File: src/rtl/mux_input_scheduler_if.sv
// Bus bundle between the frame-slot scheduler and its sync source / tx_data consumer.
// The scheduler takes the master side; the sync source / frame assembler takes the slave side.
interface mux_input_scheduler_if #(
  parameter int unsigned NUM_INPUTS  = 4,
  parameter int unsigned VALUE_WIDTH = 16
);
  logic                              sync;
  logic [NUM_INPUTS*VALUE_WIDTH-1:0] values;
  logic [VALUE_WIDTH-1:0]            frame_value;
  logic [7:0]                        frame_id;
  logic                              frame_strobe;
  logic                              timeout;

  modport master (
    input  sync, values,
    output frame_value, frame_id, frame_strobe, timeout
  );

  modport slave (
    output sync, values,
    input  frame_value, frame_id, frame_strobe, timeout
  );
endinterface

File: src/rtl/mux_input_scheduler.sv
// Publishes one multiplexed input (value + ID) per interface frame sync edge, plus a sync watchdog.
// Optional macro CHANGE_PRIO_EN: prefer slots whose value changed since they were last published.
module mux_input_scheduler #(
  parameter int unsigned NUM_INPUTS  = 4,
  parameter int unsigned VALUE_WIDTH = 16,
  parameter int unsigned TIMEOUT     = 2700000
) (
  input logic                clk,
  input logic                rst_n,
  mux_input_scheduler_if.master bus
);

  localparam int unsigned PTR_W = (NUM_INPUTS > 1) ? $clog2(NUM_INPUTS) : 1;
  localparam int unsigned CNT_W = $clog2(TIMEOUT + 1);
  localparam logic [PTR_W-1:0] LAST  = PTR_W'(NUM_INPUTS - 1);
  localparam logic [CNT_W-1:0] LIMIT = CNT_W'(TIMEOUT);

  logic [2:0]             syncr;
  logic                   sync_edge;
  logic [PTR_W-1:0]       ptr;
  logic [PTR_W-1:0]       rr_nxt;
  logic [PTR_W-1:0]       nxt;
  logic [CNT_W-1:0]       cnt;
  logic [VALUE_WIDTH-1:0] slot [NUM_INPUTS];

  assign sync_edge = (syncr[2:1] == 2'b01);

  always_comb begin
    for (int unsigned k = 0; k < NUM_INPUTS; k++) begin
      slot[k] = bus.values[k*VALUE_WIDTH +: VALUE_WIDTH];
    end
  end

`ifdef CHANGE_PRIO_EN
  logic [VALUE_WIDTH-1:0] shadow [NUM_INPUTS];
  logic [PTR_W-1:0]       idx;
  logic                   found;

  // Walk the slots cyclically starting after ptr; the first changed one wins.
  always_comb begin
    rr_nxt = (ptr == LAST) ? '0 : ptr + 1'b1;
    nxt    = rr_nxt;
    idx    = rr_nxt;
    found  = 1'b0;
    for (int unsigned i = 0; i < NUM_INPUTS; i++) begin
      if (!found && (slot[idx] != shadow[idx])) begin
        nxt   = idx;
        found = 1'b1;
      end
      idx = (idx == LAST) ? '0 : idx + 1'b1;
    end
  end

  always_ff @(posedge clk or negedge rst_n) begin
    if (!rst_n) begin
      for (int unsigned k = 0; k < NUM_INPUTS; k++) begin
        shadow[k] <= '0;
      end
    end else if (sync_edge) begin
      shadow[nxt] <= slot[nxt];
    end
  end
`else
  always_comb begin
    rr_nxt = (ptr == LAST) ? '0 : ptr + 1'b1;
    nxt    = rr_nxt;
  end
`endif

  always_ff @(posedge clk or negedge rst_n) begin
    if (!rst_n) begin
      syncr            <= '0;
      ptr              <= LAST;
      cnt              <= '0;
      bus.frame_value  <= '0;
      bus.frame_id     <= '0;
      bus.frame_strobe <= 1'b0;
      bus.timeout      <= 1'b0;
    end else begin
      syncr            <= {syncr[1:0], bus.sync};
      bus.frame_strobe <= sync_edge;
      if (sync_edge) begin
        ptr             <= nxt;
        bus.frame_id    <= 8'(nxt);
        bus.frame_value <= slot[nxt];
        cnt             <= '0;
        bus.timeout     <= 1'b0;
      end else if (cnt < LIMIT) begin
        cnt         <= cnt + 1'b1;
        bus.timeout <= 1'b0;
      end else begin
        bus.timeout <= 1'b1;
      end
    end
  end

endmodule

File: src/flat_wrapper.sv
// flat-port wrapper written by rule: the top's interface ports become plain ports
module mux_input_scheduler_flat 
#(
  parameter int unsigned NUM_INPUTS  = 4,
  parameter int unsigned VALUE_WIDTH = 16,
  parameter int unsigned TIMEOUT     = 2700000
)
  (clk, rst_n, bus_sync, bus_values, bus_frame_value, bus_frame_id, bus_frame_strobe, bus_timeout);
  mux_input_scheduler_if #(.NUM_INPUTS(NUM_INPUTS), .VALUE_WIDTH(VALUE_WIDTH)) bus_i ();
  input logic clk;
  input logic rst_n;
  input wire logic [$bits(bus_i.sync)-1:0] bus_sync;
  input wire logic [$bits(bus_i.values)-1:0] bus_values;
  output wire logic [$bits(bus_i.frame_value)-1:0] bus_frame_value;
  output wire logic [$bits(bus_i.frame_id)-1:0] bus_frame_id;
  output wire logic [$bits(bus_i.frame_strobe)-1:0] bus_frame_strobe;
  output wire logic [$bits(bus_i.timeout)-1:0] bus_timeout;
  assign bus_i.sync = bus_sync;
  assign bus_i.values = bus_values;
  assign bus_frame_value = bus_i.frame_value;
  assign bus_frame_id = bus_i.frame_id;
  assign bus_frame_strobe = bus_i.frame_strobe;
  assign bus_timeout = bus_i.timeout;
  mux_input_scheduler #(.NUM_INPUTS(NUM_INPUTS), .VALUE_WIDTH(VALUE_WIDTH), .TIMEOUT(TIMEOUT)) u_core (.clk(clk), .rst_n(rst_n), .bus(bus_i));
endmodule
File: config.mk
export PLATFORM = asap7
export DESIGN_NAME = mux_input_scheduler_flat
export DESIGN_NICKNAME = d
export VERILOG_FILES = /design/src/rtl/mux_input_scheduler_if.sv /design/src/rtl/mux_input_scheduler.sv /design/src/flat_wrapper.sv
export SDC_FILE = /design/constraint.sdc
export NUM_CORES = 1
export LEC_CHECK = 0
export BUFFER_PORTS_ARGS = -buffer_cell BUFx2_ASAP7_75t_R
export CAP_MARGIN = 20
export CORE_ASPECT_RATIO = 0.6
export CORE_UTILIZATION = 40
export CORNER = TC
export CTS_BUF_LIST = BUFx16f_ASAP7_75t_R
export CTS_CLUSTER_DIAMETER = 10
export DETAILED_ROUTE_END_ITERATION = 10
export GPL_TIMING_DRIVEN = 1
export PLACE_DENSITY = 0.65
export SYNTH_ARGS = -nofsm -noshare
export SYNTH_HDL_FRONTEND = slang
export SYNTH_SLANG_ARGS = --single-unit
File: constraint.sdc
# times in ps, capacitances in fF
create_clock -name clk -period 395 [get_ports clk]
set_clock_uncertainty 5 [all_clocks]
set_input_delay 79 -clock clk [delete_from_list [all_inputs] [get_ports clk]]
set_output_delay 79 -clock clk [all_outputs]
set_load 5 [all_outputs]
File: asap7_excerpts/config.mk
# Some lines of asap7/config.mk
# A value set with ?= is a default, which the design's own settings replace.
export DONT_USE_CELLS          = *x1p*_ASAP7* *xp*_ASAP7*
export DONT_USE_CELLS          += SDF* ICG*
export IO_PLACER_H             ?= M4
export IO_PLACER_V             ?= M5
export MIN_ROUTING_LAYER       ?= M2
export MIN_CLK_ROUTING_LAYER   ?= M4
export MAX_ROUTING_LAYER       ?= M7
File: asap7_excerpts/tech.lef
# Some lines of asap7/lef/asap7_tech_1x_201209.lef
LAYER M1
  TYPE ROUTING ;
  DIRECTION VERTICAL ;
  PITCH 0.036 ;
  WIDTH 0.018 ;
END M1
LAYER M2
  TYPE ROUTING ;
  DIRECTION HORIZONTAL ;
  WIDTH 0.018 ;
  PITCH 0.045 0.036 ;
END M2
LAYER M3
  TYPE ROUTING ;
  DIRECTION VERTICAL ;
  PITCH 0.036 ;
  WIDTH 0.018 ;
END M3
LAYER M4
  TYPE ROUTING ;
  DIRECTION HORIZONTAL ;
  PITCH 0.048 ;
  WIDTH 0.024 ;
END M4
LAYER M5
  TYPE ROUTING ;
  DIRECTION VERTICAL ;
  PITCH 0.048 ;
  WIDTH 0.024 ;
END M5
LAYER M6
  TYPE ROUTING ;
  DIRECTION HORIZONTAL ;
  PITCH 0.064 ;
  WIDTH 0.032 ;
END M6
LAYER M7
  TYPE ROUTING ;
  DIRECTION VERTICAL ;
  PITCH 0.064 ;
  WIDTH 0.032 ;
  TYPE ROUTING ;
  DIRECTION VERTICAL ;
END M7
# Some lines of asap7/lef/asap7sc7p5t_28_R_1x_220121a.lef
SITE asap7sc7p5t
  CLASS CORE ;
  SIZE 0.054 BY 0.270 ;
END asap7sc7p5t
File: asap7_excerpts/setRC.tcl
# Some lines of asap7/setRC.tcl
# Resistance in kohm and capacitance in fF, per um of wire. Final timing uses extracted values instead.
set_layer_rc -layer M2 -resistance 4.62311E-02 -capacitance 1.84542E-01
set_layer_rc -layer M3 -resistance 3.63251E-02 -capacitance 1.53955E-01
set_layer_rc -layer M4 -resistance 2.03083E-02 -capacitance 1.89434E-01
set_layer_rc -layer M5 -resistance 1.93005E-02 -capacitance 1.71593E-01
set_layer_rc -layer M6 -resistance 1.18619E-02 -capacitance 1.76146E-01
set_layer_rc -layer M7 -resistance 1.25311E-02 -capacitance 1.47030E-01
set_wire_rc -signal -resistance 3.23151E-02 -capacitance 1.73323E-01
set_wire_rc -clock -resistance 5.13971E-02 -capacitance 1.44549E-01
File: asap7_excerpts/cells.lib
/* Excerpt of the cell library that the flow read, with its values unchanged. It holds, for a
   selection of cell families, the type with the most total area after synthesis. It also covers
   part of the worst setup path after synthesis. Some of that path's arcs have their delay table, in
   full. Units and nominal conditions, the same in each file, are given once. Everything else is
   left out. */
/* asap7/lib/NLDM/asap7sc7p5t_AO_RVT_TT_nldm_211120.lib.gz */
library (asap7sc7p5t_AO_RVT_TT_nldm_211120) {
  delay_model : table_lookup;
  capacitive_load_unit (1,ff);
  leakage_power_unit : "1pW";
  time_unit : "1ps";
  voltage_unit : "1V";
  input_threshold_pct_fall : 50;
  input_threshold_pct_rise : 50;
  nom_temperature : 25;
  nom_voltage : 0.7;
  output_threshold_pct_fall : 50;
  output_threshold_pct_rise : 50;
  slew_lower_threshold_pct_fall : 10;
  slew_lower_threshold_pct_rise : 10;
  slew_upper_threshold_pct_fall : 90;
  slew_upper_threshold_pct_rise : 90;
  operating_conditions (PVT_0P7V_25C) {
    process : 1;
    temperature : 25;
    voltage : 0.7;
  }
  cell (AO21x1_ASAP7_75t_R) {
    area : 0.08748;
    leakage_power () {
      value : 121.333;
    }
    pin (Y) {
      direction : output;
      function : "(A1 * A2) + (B)";
    }
    pin (A1) {
      direction : input;
      capacitance : 0.556025;
    }
    pin (A2) {
      direction : input;
      capacitance : 0.57002;
    }
    pin (B) {
      direction : input;
      capacitance : 0.570737;
    }
  }
}
/* asap7/lib/NLDM/asap7sc7p5t_INVBUF_RVT_TT_nldm_220122.lib.gz */
library (asap7sc7p5t_INVBUF_RVT_TT_nldm_211120) {
  cell (BUFx2_ASAP7_75t_R) {
    area : 0.0729;
    leakage_power () {
      value : 136.426;
    }
    pin (Y) {
      direction : output;
      function : "A";
    }
    pin (A) {
      direction : input;
      capacitance : 0.534279;
    }
  }
  cell (INVx1_ASAP7_75t_R) {
    area : 0.04374;
    leakage_power () {
      value : 51.1588;
    }
    pin (Y) {
      direction : output;
      function : "!A";
    }
    pin (A) {
      direction : input;
      capacitance : 0.619928;
    }
  }
}
/* asap7/lib/NLDM/asap7sc7p5t_SEQ_RVT_TT_nldm_220123.lib */
library (asap7sc7p5t_SEQ_RVT_TT_nldm_220123) {
  lu_table_template (delay_template_7x7) {
    variable_1 : input_net_transition;
    variable_2 : total_output_net_capacitance;
  }
  cell (DFFASRHQNx1_ASAP7_75t_R) {
    area : 0.37908;
    leakage_power () {
      value : 288.555;
    }
    pin (QN) {
      direction : output;
      function : "IQN";
      timing () {
        related_pin : "CLK";
        timing_sense : non_unate;
        timing_type : rising_edge;
        cell_fall (delay_template_7x7) {
          index_1 ("5, 10, 20, 40, 80, 160, 320");
          index_2 ("0.72, 1.44, 2.88, 5.76, 11.52, 23.04, 46.08");
          values ( \
            "52.3163, 58.133, 67.2161, 80.6453, 102.26, 141.037, 216.121", \
            "54.0278, 59.8579, 68.9454, 82.3745, 103.994, 142.767, 217.848", \
            "57.3852, 63.2169, 72.3062, 85.7377, 107.359, 146.133, 221.215", \
            "63.0432, 68.8819, 77.9739, 91.4094, 113.046, 151.79, 226.828", \
            "71.2421, 77.1001, 86.1947, 99.6339, 121.274, 160.028, 235.072", \
            "82.509, 88.3227, 97.4044, 110.844, 132.466, 171.227, 246.26", \
            "97.6352, 103.419, 112.47, 125.896, 147.549, 186.348, 261.403" \
          );
        }
      }
    }
    pin (CLK) {
      direction : input;
      capacitance : 0.462899;
    }
    pin (D) {
      direction : input;
      capacitance : 0.561679;
    }
    pin (RESETN) {
      direction : input;
      capacitance : 0.73979;
    }
    pin (SETN) {
      direction : input;
      capacitance : 1.07945;
    }
    ff (IQN,IQNN) {
      clear : "!SETN";
      clocked_on : "CLK";
      next_state : "!D";
      preset : "!RESETN";
    }
  }
}
/* asap7/lib/NLDM/asap7sc7p5t_SIMPLE_RVT_TT_nldm_211120.lib.gz */
library (asap7sc7p5t_SIMPLE_RVT_TT_nldm_211120) {
  lu_table_template (delay_template_7x7_x1) {
    variable_1 : input_net_transition;
    variable_2 : total_output_net_capacitance;
  }
  cell (AND2x2_ASAP7_75t_R) {
    area : 0.08748;
    leakage_power () {
      value : 149.786;
    }
    pin (Y) {
      direction : output;
      function : "(A * B)";
    }
    pin (A) {
      direction : input;
      capacitance : 0.483326;
    }
    pin (B) {
      direction : input;
      capacitance : 0.526322;
    }
  }
  cell (OR2x2_ASAP7_75t_R) {
    area : 0.08748;
    pin (Y) {
      direction : output;
      function : "(A) + (B)";
      timing () {
        related_pin : "B";
        timing_sense : positive_unate;
        timing_type : combinational;
        cell_fall (delay_template_7x7_x1) {
          index_1 ("5, 10, 20, 40, 80, 160, 320");
          index_2 ("1.44, 2.88, 5.76, 11.52, 23.04, 46.08, 92.16");
          values ( \
            "22.7402, 26.1801, 31.8515, 41.8772, 60.9155, 98.477, 173.418", \
            "24.0987, 27.5225, 33.2169, 43.2571, 62.3079, 99.8879, 174.817", \
            "27.3217, 30.7461, 36.4453, 46.491, 65.5452, 103.114, 178.033", \
            "33.2661, 36.7419, 42.4701, 52.54, 71.5134, 109.112, 184.046", \
            "41.655, 45.286, 51.1951, 61.4608, 80.6826, 118.15, 193.069", \
            "53.1033, 57.0376, 63.2255, 73.6393, 92.5639, 130.781, 205.428", \
            "68.0405, 72.4828, 79.3239, 90.0236, 109.318, 146.76, 221.716" \
          );
        }
      }
    }
    pin (A) {
      direction : input;
      capacitance : 0.506717;
    }
    pin (B) {
      direction : input;
      capacitance : 0.520764;
    }
  }
}
Yosys cells after proc, flatten, opt, wreduce, memory -nomap -nowiden
Cells that the tools add are included.
- $lt $le $gt $ge: 2
- muxes and demuxes: 8
- equal/unequal tests: 2
- add/subtract/negate cells: 2
- bitwise gates (word level): 1
- reduce and logical (&&, ||, !) cells: 1
- operators with widths (operator ; count):
    two-way mux 22 bit ; 2
    binary-select mux 16 bit (select 2 bit) ; 1
    two-way mux 16 bit ; 2
    adder 22 x 1 -> 22 bit, second input constant ; 1
    less-than comparator 22 bit, second input constant ; 1
    greater-or-equal comparator 3 bit, second input constant ; 1
    NOT 2 -> 3 bit ; 1
    adder 2 x 1 -> 2 bit, second input constant ; 1
    == test 2 x 1 -> 1 bit, second input constant ; 1
    == test 2 bit, second input constant ; 1
    two-way mux 1 bit ; 2
    two-way mux 2 bit ; 1
    nonzero test 2 bit ; 1
- bits in registers: 47
- input port bits: 67
- logic and storage cells: 23
- output and inout bits: 26

Logic depth before layout (Yosys ltp)
- depth in word-level cells: 6
- depth in mapped cells: 6
- mapped depth without buffers: 5

Least setup slack after synthesis
OpenSTA, ideal clock, no wires.
- path kind: register to register
- start point: register u_core.cnt[0]
- end point: register u_core.cnt[21]
- data arrival time: 279.0 ps
- setup time: 26.9 ps
- path slack: 84.1 ps
- clock period less this slack: 310.9 ps
- data required time: 363.1 ps
- buffers on the path: 1
- cell stages (with the launch flop): 7
- cells stage by stage: DFFASRHQNx1 > OR5x1 > BUFx3 > OR4x1 > OR4x1 > OR2x2 > AOI21x1
- word-level cells in the longest chain between the ends: 3
- elaborated cells between the ends (all ways): 5
- those cells by class: add/sub (1); order compare (1); mux (2); reduce/logical (1)
- RTL lines (item ; RTL line ; text):
    start: declaration ; mux_input_scheduler.sv:23 ; logic [CNT_W-1:0] cnt;
    start signal: assignment ; mux_input_scheduler.sv:89 ; cnt <= cnt + 1'b1;
    adder 22 x 1 -> 22 bit ; mux_input_scheduler.sv:89 ;
    two-way mux 22 bit ; mux_input_scheduler.sv:88 ; end else if (cnt < LIMIT) begin
    two-way mux 22 bit ; mux_input_scheduler.sv:82 ; if (sync_edge) begin
Parallel ways exist; a longest one is shown, timed or not. The select of a mux whose other input is x is not followed.
A chain may end at the register's enable or synchronous reset.

Worst setup path after layout
Ends and elaborated chain as after synthesis.

The excerpt's cells in the synthesized netlist
- instances and area (cell type ; count ; area of all instances (sq um)):
    DFFASRHQNx1 ; 47 ; 17.817
    AO21x1 ; 43 ; 3.762
    AND2x2 ; 25 ; 2.187
    BUFx2 ; 22 ; 1.604
    INVx1 ; 36 ; 1.575
    OR2x2 ; 3 ; 0.262
    other types (21) ; 112 ; 12.976
    total ; 288 ; 40.182

Worst setup path after synthesis, arc by arc
OpenSTA, ideal clock, no wires.
- path kind: register to register
- clock arrival at the launching flip-flop: 0.0 ps
- arc by arc (cell type ; arc ; edge in and out ; input transition (ps) ; fanout ; load capacitance (fF) ; cell delay (ps)):
    DFFASRHQNx1 ; CLK->QN ; rise->fall ; 0.0 ; 6 ; 3.78 ; 69.7
    OR5x1 ; A->Y ; fall->fall ; 43.9 ; 1 ; 0.63 ; 45.4
    BUFx3 ; A->Y ; fall->fall ; 15.6 ; 7 ; 4.66 ; 24.9
    OR4x1 ; D->Y ; fall->fall ; 15.2 ; 5 ; 3.22 ; 50.6
    OR4x1 ; D->Y ; fall->fall ; 30.9 ; 3 ; 2.05 ; 48.3
    OR2x2 ; B->Y ; fall->fall ; 23.6 ; 2 ; 1.50 ; 28.5
    AOI21x1 ; A2->Y ; fall->rise ; 12.3 ; 1 ; 0.56 ; 11.5
- data arrival time: 279.0 ps
- data required time: 363.1 ps
- path slack: 84.1 ps

==> impl_metrics.ini <==
[floorplan]
coreArea_um2 = 97.6
fp.dieW_um = 14.9
start_util = 0.412
die-area_um2 = 146
ioPinCount = 93
rows = 28
die_y_um = 9.76

[setup_path]
critPathKind = reg -> reg
required_ps = 408
cp.arrival_ps = 341
cp_max_fo = 7
end_kind = flop
startpoint_type = flop
r2r_cells = 5

[logic_synthesis]
yosysWarnings = 1
synth.avg_cell_area_um2 = 0.140
yosys_register_bits = 47
synth_cell_types = 27
ys_seq_area_frac = 0.443
synth_area_um2 = 40.2
syn_inst = 288

[flow_run]
drv_cap = 0

[placement]
io_buffer_count = 86
place_inst = 461
pre_cts_slack_ps = 69.5
gp_congestion = 0.563
dpl.hpwl_um = 695

[routing]
firstDrtPassIters = 4
num_vias = 3272
wl_um = 937
wl_m3_um = 376
wl_m4_um = 113
antenna_left = 0
wl_per_cell_um = 2.00
vias_per_cell = 6.98
drc = 0
wl_m2_um = 394
drtIter0Drc = 150

[clock_tree]
cts-root-buf = BUFx16f
ctsHtreeMaxLevel = 2
cts_buffers = 5
cts.sinks = 47
cts_setup_buffers = 0
ctsLongestPathBuffers = 2
clock_latency_ps = 41
path_clk_slew_ps = 12
cts_hold_buf = 0
cts_resized = 0
cts_tree = built

[timing]
rsz0062_at_grt = false
finalSetupViolCount = 0
maxSlewViolCount = 0
finalCritPeriodShare = 0.830
hold_slack_ps = 34.0
worst_slew_pin_slew_ps = 155
hold_viol = 0
relSlewSlack = 0.516
fmax_mhz = 3050
fin_tns_setup_ps = 0
min_period_ps = 328
worst_slack_ps = 67.0

[power]
power_density_nw_per_um2 = 12000
p_leak_nw = 34.3
ir_worst_vdd_v = 0.00315

[global_route]
grt_pass1_vias = 2925
grt_max_degree = 35
overflow = 0
grtUsageTotal = 0.0789
grt_pass1_wl_mm = 1.49

[final_layout]
drive_gt1_frac = 0.358
diodes = 0
fin_nets = 479
fin_util = 0.519
area_growth_pct = 26.0
fin_cells = 469

[min_path]
hold_depth = 1
min_path_type = in -> reg

[run_status]
run_status = complete, no violations
## path summary, 6_finish.rpt
| check | slack (ps) | to | startpoint |
|---|---|---|---|
| worst max-delay path | 67 | u_core.cnt[21] | u_core.cnt[0] |
| worst min-delay path | 34 | u_core.syncr[0] | bus_sync |
| worst max register to register | 67 | u_core.cnt[21] | u_core.cnt[0] |
| worst min register to register | 42 | u_core.syncr[1] | u_core.syncr[0] |
| max in group asynchronous | 230 | u_core.bus.frame_value[11] | rst_n |
| min in group asynchronous | 56 | u_core.bus.frame_value[6] | rst_n |
## cells in the mapped netlist
cell | count | area share
AO21x1 | 43 | 0.094
AND2x2 | 25 | 0.054
BUFx3 | 1 | 0.0022
AND3x2 | 1 | 0.0025
AO31x2 | 1 | 0.0058
OAI21x1 | 5 | 0.015
AO22x1 | 22 | 0.072
OR5x1 | 3 | 0.0087
AO222x2 | 5 | 0.022
NAND2x1 | 5 | 0.011
TIEHIx1 | 1 | 0.0011
OR2x2 | 3 | 0.0065
OA211x2 | 8 | 0.023
BUFx2 | 22 | 0.040
OR4x1 | 11 | 0.028
DFFASRHQNx1 | 47 | 0.44
AO211x2 | 1 | 0.0058
XNOR2x2 | 2 | 0.0080
INVx1 | 36 | 0.039
NOR2x1 | 7 | 0.015
OA21x2 | 7 | 0.018
TIELOx1 | 1 | 0.0011
OR3x1 | 11 | 0.024
AOI211x1 | 5 | 0.022
NOR3x1 | 1 | 0.0040
AND3x1 | 8 | 0.017
AOI21x1 | 6 | 0.017
## layout by cell type (no fill, tap or decap), types with 6 or more instances in the layout
master	count
BUFx2	86
DFFASRHQNx1	47
TIEHIx1	47
AO21x1	43
INVx1	38
AND2x2	25
AO22x1	22
OR4x1	11
OR3x1	11
OA211x2	8
AND3x1	8
OA21x2	7
NOR2x1	7
AOI21x1	6
TIELOx1	6
## power by group
group	switching (mW)	internal (mW)
registers	0.0227	0.156
logic	0.153	0.135
clock network	0.0527	0.0889
total	0.228	0.379
## final cells by class
type	count	area, um2
inverters	36	1.57
tie cells	53	2.32
clock inverters	3	0.146
repair buffers	89	6.53
clock buffers	5	1.60
multi-input cells	180	19.0
flip-flops and latches	47	17.8
fillers	536	46.9
well taps	56	1.63
## logic make-up after synthesis
logic type	synth area share
xor+xnor	0.00798
other cells	0.00218
flops	0.443
simple gates	0.172
compound gates	0.294
buf+inv	0.0813
## flip-flops by register name, summed over array words and instances, names as in the netlist
| register | flops |
|---|---|
| u_core.bus.frame_strobe | 1 |
| u_core.syncr | 3 |
| u_core.ptr | 2 |
| u_core.bus.timeout | 1 |
| u_core.bus.frame_value | 16 |
| u_core.bus.frame_id | 2 |
| u_core.cnt | 22 |
## per-stage QoR
stage          total power, mW  cell area [um2]
2_1_floorplan            0.409             42.4
5_1_grt                  0.627             50.6
3_5_place_dp             0.466             48.9
3_3_place_gp             0.465             48.9
4_1_cts                  0.609             50.6
6_report                 0.608             50.6
## layer usage
layer  track usage  part of all wire  up-vias
M3           0.124              0.40      273
M4          0.0294              0.12       74
M5          0.0302             0.057        0
M7               0                 0        -
M1               -                 -     1204
M6               0                 0        0
M2           0.208              0.42     1721
## worst max-delay path, cell delays in order, from the launching register on
cell and delay (ps):
DFFASRHQNx1 76, OR5x1 70, OR4x1 59, OR4x1 51, OR2x2 30, AOI21x1 12
Note: power is estimated with default switching activity, not from simulation.
